### config.mk
export PLATFORM = ihp-sg13g2
export DESIGN_NAME = ddr_path_mode_sequencer
export DESIGN_NICKNAME = d
export VERILOG_FILES = /design/src/rtl/ddr_path_mode_sequencer.sv
export SDC_FILE = /design/constraint.sdc
export NUM_CORES = 1
export LEC_CHECK = 0
export BUFFER_PORTS_ARGS = -buffer_cell sg13g2_buf_2
export CORE_UTILIZATION = 45
export DETAILED_ROUTE_END_ITERATION = 7
export GPL_TIMING_DRIVEN = 0
export PLACE_DENSITY = 0.67
export SLEW_MARGIN = 20
export SYNTH_ARGS = -nofsm -noshare
export SYNTH_HDL_FRONTEND = slang
export SYNTH_SLANG_ARGS = --single-unit
### constraint.sdc
create_clock -name sys_clk -period 2.9 [get_ports sys_clk]
set_clock_uncertainty 0.2 [all_clocks]
set_input_delay 0.58 -clock sys_clk [delete_from_list [all_inputs] [get_ports sys_clk]]
set_output_delay 0.58 -clock sys_clk [all_outputs]
set_load 0.02 [all_outputs]
### src/rtl/ddr_path_mode_sequencer.sv
// ddr_path_mode_sequencer
// Moves the controller AXI port between the RTL master path and the SystemC
// bridge path without cutting a transaction in half. The sequence is:
// wait for idle address channels, block new addresses, let outstanding bursts
// drain, flip mode_sel, hold the blocks through a settle window, then reopen.
// Outstanding-burst counters also back-pressure the address channels at the limit.
module ddr_path_mode_sequencer #(
    parameter int unsigned MAX_OUTST     = 16,
    parameter int unsigned SETTLE_CYC    = 4,
    parameter int unsigned DRAIN_TIMEOUT = 1024,
    parameter logic        MODE_RESET    = 1'b0,
    localparam int unsigned CNT_W        = $clog2(MAX_OUTST + 1)
) (
    input  logic             sys_clk,
    input  logic             sys_rst,
    input  logic             mode_req,
    input  logic             aw_valid,
    input  logic             aw_ready,
    input  logic             ar_valid,
    input  logic             ar_ready,
    input  logic             b_valid,
    input  logic             b_ready,
    input  logic             r_valid,
    input  logic             r_ready,
    input  logic             r_last,
    output logic             mode_sel,
    output logic             aw_block,
    output logic             ar_block,
    output logic             switch_busy,
    output logic [CNT_W-1:0] wr_outst,
    output logic [CNT_W-1:0] rd_outst,
    output logic             timeout_err,
    output logic             count_err
);

    localparam int unsigned TMR_W = (DRAIN_TIMEOUT > 1) ? $clog2(DRAIN_TIMEOUT) : 1;
    localparam int unsigned STL_W = (SETTLE_CYC > 1) ? $clog2(SETTLE_CYC) : 1;

    typedef enum logic [2:0] {
        ST_RUN,
        ST_QUIESCE,
        ST_DRAIN,
        ST_SWITCH,
        ST_SETTLE
    } state_t;

    state_t             state_q, state_d;
    logic               mode_q, mode_d;
    logic               tgt_q, tgt_d;
    logic               blk_q, blk_d;
    logic [TMR_W-1:0]   timer_q, timer_d;
    logic [STL_W-1:0]   settle_q, settle_d;
    logic               tmo_q, tmo_d;
    logic               cerr_q, cerr_d;
    logic               clr_cnt;

    // Index 0 is the write direction, index 1 the read direction.
    logic [1:0]             cnt_inc;
    logic [1:0]             cnt_dec;
    logic [1:0]             cnt_ovf;
    logic [1:0][CNT_W-1:0]  cnt_val;

    assign cnt_inc = {ar_valid & ar_ready, aw_valid & aw_ready};
    assign cnt_dec = {r_valid & r_ready & r_last, b_valid & b_ready};

    generate
        for (genvar gi = 0; gi < 2; gi++) begin : g_cnt
            logic [CNT_W-1:0] cnt_q, cnt_d;
            logic             ovf;

            // Saturating up/down counter; an attempt past either end flags ovf.
            always_comb begin
                cnt_d = cnt_q;
                ovf   = 1'b0;
                if (cnt_inc[gi] && !cnt_dec[gi]) begin
                    if (cnt_q == CNT_W'(MAX_OUTST)) begin
                        ovf = 1'b1;
                    end else begin
                        cnt_d = cnt_q + 1'b1;
                    end
                end else if (cnt_dec[gi] && !cnt_inc[gi]) begin
                    if (cnt_q == '0) begin
                        ovf = 1'b1;
                    end else begin
                        cnt_d = cnt_q - 1'b1;
                    end
                end
                // A forced switch abandons whatever the controller still owes.
                if (clr_cnt) begin
                    cnt_d = '0;
                end
            end

            // Counter register.
            always_ff @(posedge sys_clk or posedge sys_rst) begin
                if (sys_rst) begin
                    cnt_q <= '0;
                end else begin
                    cnt_q <= cnt_d;
                end
            end

            assign cnt_val[gi] = cnt_q;
            assign cnt_ovf[gi] = ovf;
        end
    endgenerate

    // Next-state logic for the switch sequence and its side registers.
    always_comb begin
        state_d  = state_q;
        mode_d   = mode_q;
        tgt_d    = tgt_q;
        timer_d  = '0;
        settle_d = settle_q;
        tmo_d    = tmo_q;
        clr_cnt  = 1'b0;
        cerr_d   = cerr_q | (|cnt_ovf);
        case (state_q)
            ST_RUN: begin
                if (mode_req != mode_q) begin
                    tgt_d   = mode_req;
                    state_d = ST_QUIESCE;
                end
            end
            ST_QUIESCE: begin
                // Only block in a cycle with no address offered, so a valid is never withdrawn.
                if (!aw_valid && !ar_valid) begin
                    state_d = ST_DRAIN;
                end
            end
            ST_DRAIN: begin
                if (cnt_val[0] == '0 && cnt_val[1] == '0) begin
                    state_d = ST_SWITCH;
                end else if (timer_q == TMR_W'(DRAIN_TIMEOUT - 1)) begin
                    tmo_d   = 1'b1;
                    clr_cnt = 1'b1;
                    state_d = ST_SWITCH;
                end else begin
                    timer_d = timer_q + 1'b1;
                end
            end
            ST_SWITCH: begin
                mode_d   = tgt_q;
                settle_d = STL_W'(SETTLE_CYC - 1);
                state_d  = ST_SETTLE;
            end
            ST_SETTLE: begin
                if (settle_q == '0) begin
                    state_d = ST_RUN;
                end else begin
                    settle_d = settle_q - 1'b1;
                end
            end
            default: begin
                state_d = ST_RUN;
            end
        endcase
        // Block is registered and follows the state being entered, so it rises
        // on the DRAIN entry edge and falls on the RUN entry edge.
        blk_d = (state_d == ST_DRAIN) || (state_d == ST_SWITCH) || (state_d == ST_SETTLE);
    end

    // Sequencer state registers.
    always_ff @(posedge sys_clk or posedge sys_rst) begin
        if (sys_rst) begin
            state_q  <= ST_RUN;
            mode_q   <= MODE_RESET;
            tgt_q    <= MODE_RESET;
            blk_q    <= 1'b0;
            timer_q  <= '0;
            settle_q <= '0;
            tmo_q    <= 1'b0;
            cerr_q   <= 1'b0;
        end else begin
            state_q  <= state_d;
            mode_q   <= mode_d;
            tgt_q    <= tgt_d;
            blk_q    <= blk_d;
            timer_q  <= timer_d;
            settle_q <= settle_d;
            tmo_q    <= tmo_d;
            cerr_q   <= cerr_d;
        end
    end

    assign mode_sel    = mode_q;
    assign wr_outst    = cnt_val[0];
    assign rd_outst    = cnt_val[1];
    assign aw_block    = blk_q | (cnt_val[0] == CNT_W'(MAX_OUTST));
    assign ar_block    = blk_q | (cnt_val[1] == CNT_W'(MAX_OUTST));
    assign switch_busy = (state_q != ST_RUN);
    assign timeout_err = tmo_q;
    assign count_err   = cerr_q;

endmodule

Word level (Yosys, flattened, before mapping)
Index checks and enable logic that the tools add are counted.

Register bits after elaboration: 30. Input port bits: 12. Logic and storage cells: 101.

Add/sub/neg operators: 6. Eq/ne operators: 16. Multiplexer cells: 32. Bitwise logic cells: 9. Reductions and logical operators: 28.

Operators with widths (count): 5-bit two-way mux (10); 10-bit two-way mux (3); 3-bit two-way mux (5); 3-bit one-hot mux with 5 select lines (1); 3-bit by 2-bit == test with 1-bit output, second input constant (4); 3-bit != test, second input constant (4); 1-bit two-way mux (11); 10-bit by 1-bit adder with 10-bit output, second input constant (1); 5-bit by 1-bit adder with 5-bit output, second input constant (2); 10-bit == test, second input constant (1); 5-bit == test, second input constant (2); 5-bit zero test (2); 5-bit by 1-bit subtractor with 5-bit output, second input constant (2); 3-bit AND reduction (3); 3-bit nonzero test (3); 3-bit == test, second input constant (2); 1-bit logical AND (6); 1-bit zero test (6); 1-bit bitwise AND (5); 2-bit one-hot mux with 2 select lines (1); 2-bit AND reduction (2); 3-bit by 1-bit == test with 1-bit output, second input constant (1); 3-bit zero test (1); 1-bit bitwise OR (3); 9 further kinds (10).

Longest topological paths before layout
Depth after elaboration: 7. Gate-level depth with buffers: 6.

Worst setup path before layout
No wires, ideal clock.

Path type: register to output. Start: register g_cnt[0].cnt_q[0], in the netlist wr_outst[0]. End: output port aw_block. Arrival: 0.715 ns. Data required time: 2.120 ns. Slack: 1.405 ns. Stages on the path, launching flop included: 4. Path buffers: 0. Cell sequence: dfrbpq_1 nor4_2 nand2_1 nand2b_1.

Cells in the longest elaborated chain, start to end: 2.

Ends and longest elaborated chain: from (decl) (RTL line 68) `logic [CNT_W-1:0] cnt_q, cnt_d;`; from (signal assigned) (RTL line 99) `cnt_q <= cnt_d;`; 5-bit == test (RTL line 189) `assign aw_block = blk_q | (cnt_val[0] == CNT_W'(MAX_OUTST));`; 1-bit bitwise OR (RTL line 189); to (decl) (RTL line 27) `output logic aw_block,`.

No other way between the ends.

Worst setup path after layout
Ends and elaborated chain as after synthesis.

==> results_dict.tcl <==
set metrics [dict create \
    r2r_end "timer_q[9]" \
    wl_metal4_um 100 \
    rsz0062_at_grt "false" \
    hold_depth 1 \
    tightest_slew_ns 0.308 \
    wl_per_cell_um 21.4 \
    fin_crit_sh_pct 65.5 \
    synth.most_common_cell "nor2_1" \
    slew_violations 0 \
    layout.cells.non_filler 230 \
    synth_area_per_cell_um2 16.2 \
    ctsResizeCount 0 \
    critical_path_class "reg -> out" \
    initial_core_util_pct 46.3 \
    yosysSeqAreaShare_pct 49.5 \
    status "finished, final reports clean" \
    netlist_area_mm2 0.00297 \
    power.density_mw_per_mm2 431 \
    cts_root_buf "buf_4" \
    place.gp.congestion 0.496 \
    drv_cap 0 \
    ys.flop_type "dfrbpq_1" \
    hp-start "state_q[2]" \
    min_delay_worst_endpoint "state_q[0]" \
    gr-total-overflow 0 \
    wl_metal3_mm 2.09 \
    cts.sinks 30 \
    die_w_um 116 \
    leakage_nw 201 \
    peakVddDrop_mv 2.00 \
    arrival_ns 1.12 \
    yosys.area.top_type_share_pct 49.5 \
    diodes 0 \
    regArea_mm2 0.00147 \
    synthTopCellsByArea "dfrbpq_1 50%, nor2_1 7.8%, xnor2_1 4.9%" \
    dp_slack_ns 1.25 \
    dp_hpwl_mm 3.69 \
    grt_pass1_vias 1351 \
    hp-class "reg -> reg" \
    vias 1356 \
    end_kind "output port" \
    reg2reg_setup_slack_ns 1.24 \
    yosysUniqueCellTypes 29 \
    finalCriticalPeriod_ns 1.90 \
    htreeDepth 3 \
    synth_top_area_cell "dfrbpq_1" \
    cp_data_required_time_ns 2.12 \
    area_delta_synth_final_pct 15.2 \
    critical_path.max_stage_delay_ns 0.31 \
    num_tap_cells 0 \
    setup-violations-final 0 \
    path_cells "nor4_2, nand2_1, nand2b_1, buf_2" \
    place_area_mm2 0.00328 \
    clk_latency_ns 0.22 \
    grt_max_degree 9 \
    timing.final.ws_setup_ns 1.00 \
    antenna_left 0 \
    drc 0 \
    wl_mm 4.93 \
    first_pass_iters 4 \
    slew_headroom_pct 87.7 \
    tns_ns 0 \
    portBuffers 27 \
    multi_input_area_mm2 0.00142 \
    die-area_mm2 0.0135 \
    drv_fanout 0 \
    ys_ff_latch 30 \
    route.top_layer_used "Metal4" \
    cts_setup_buffers 0 \
    antenna_found_initial 0 \
    r2r_cells 6 \
    final_area_mm2 0.00342 \
    numCtsBuffers 9 \
    die_y_um 116 \
    start_kind "register" \
    max_freq_ghz 0.527 \
    via_per_inst 5.90 \
    drive_gt1_share_pct 17.8 \
    grt_pass1_wl_mm 8.02 \
    yosys-top-cells-count "32 x nor2_1, 30 x dfrbpq_1, 15 x nand2_1, 12 x inv_1, 10 x xnor2_1" \
    n_fill_cell 370 \
    path_max_fanout 7 \
    yosys_warnings 1 \
    finalPower_mw 1.47 \
    cts_tree "built" \
    hold_buffers 0 \
    drt_iter0_drc 97 \
    netlist_instances 183 \
    syn-num-nets 195 \
    clk_pin_slew_ns 0.04 \
    grt_use_total_pct 5.42 \
    slowest_stage "nor4_2" \
    ioPinCount 28 \
    core-area_mm2 0.00640 \
    metal2_length_mm 2.74 \
    hold_viol 0 \
    clock_path_buffers 2 \
    dp.cells 219 \
    rows 21 \
    layout.nets 242 \
    rr_startpoint "wr_outst[0]" \
]
sequential cells by signal (all words and copies together) (netlist names):
register,count
timer_q,10
rd_outst,5
wr_outst,5
state_q,3
settle_q,2
blk_q,1
count_err,1
mode_sel,1
tgt_q,1
timeout_err,1
power by group:
part	total, mW	internal (mW)	switching, mW
clock network	0.218	0.115	0.103
registers	0.832	0.737	0.0954
logic	0.422	0.193	0.229
kinds of logic after synthesis:
group / count (synthesis) / synth area share (%)
AOI/OAI and AO/OA: 24 / 8.31
xor gates and xnor gates: 17 / 8.32
DFF: 30 / 49.5
muxes: 5 / 3.06
and+or+nand+nor: 93 / 28.0
buffers and inverters: 14 / 2.75
placed cells by master, fill, tap and decap left out:
cell type / synthesis / layout
and4_1: 1 / 1
a221oi_1: 2 / 2
and2_1: 5 / 5
a22oi_1: 4 / 4
inv_1: 12 / 14
dfrbpq_1: 30 / 30
a21o_1: 3 / 3
nor3_1: 3 / 3
or2_1: 2 / 2
nand2_1: 15 / 15
nand3_1: 8 / 8
nand4_1: 6 / 6
nand3b_1: 1 / 1
or3_1: 2 / 2
a21oi_1: 8 / 8
o21ai_1: 7 / 7
nand2b_1: 9 / 9
nor3_2: 2 / 2
xor2_1: 7 / 7
or4_1: 1 / 1
xnor2_1: 10 / 10
buf_4: 0 / 9
nor2_2: 1 / 1
nor2_1: 32 / 32
buf_2: 1 / 28
and3_1: 2 / 2
buf_1: 1 / 10
nor4_1: 2 / 2
mux2_1: 5 / 5
nor4_2: 1 / 1
per-layer routing:
layer / track usage [%] / up-vias
Metal1: - / 745
Metal3: 8.30 / 24
Metal2: 14.2 / 587
Metal5: 0 / -
Metal4: 0 / 0
stage by stage:
| step | util [%] | hold WS (ns) |
|---|---|---|
| after floorplan | - | 0.0789 |
| after global placement | 50.2 | 0.0736 |
| after detailed placement | 51.2 | 0.0333 |
| after CTS | 53.4 | 0.0496 |
| after global routing | 53.4 | 0.0608 |
| final | 53.4 | 0.0451 |
critical path: cells and delay by family, from the launching register on:
kind	cells	cell delay (ns)
AND/OR/NAND/NOR	3	0.54
flip-flops	1	0.25
buffers and inverters	1	0.10
worst max path at each step:
stage           startpoint    endpoint  slack (ns)  depth (start not counted)
3_5_place_dp   wr_outst[0]  timer_q[7]        1.25                          6
5_1_grt        wr_outst[0]    aw_block        0.90                          4
3_3_place_gp       sys_rst       tgt_q        1.11                          2
4_1_cts        wr_outst[0]    aw_block        1.01                          4
6_report       wr_outst[0]    aw_block        1.00                          4
2_1_floorplan      sys_rst       blk_q        1.39                          1
final cells by class:
type / instances / area share [%]
inverters: 12 / 1.91
clock buffers: 9 / 3.82
repair buffers: 36 / 9.08
clock inverters: 2 / 0.318
plain buffers: 2 / 0.478
flip-flops and latches: 30 / 43.0
multi-input cells: 139 / 41.4
(Power assumes the default switching activity.)
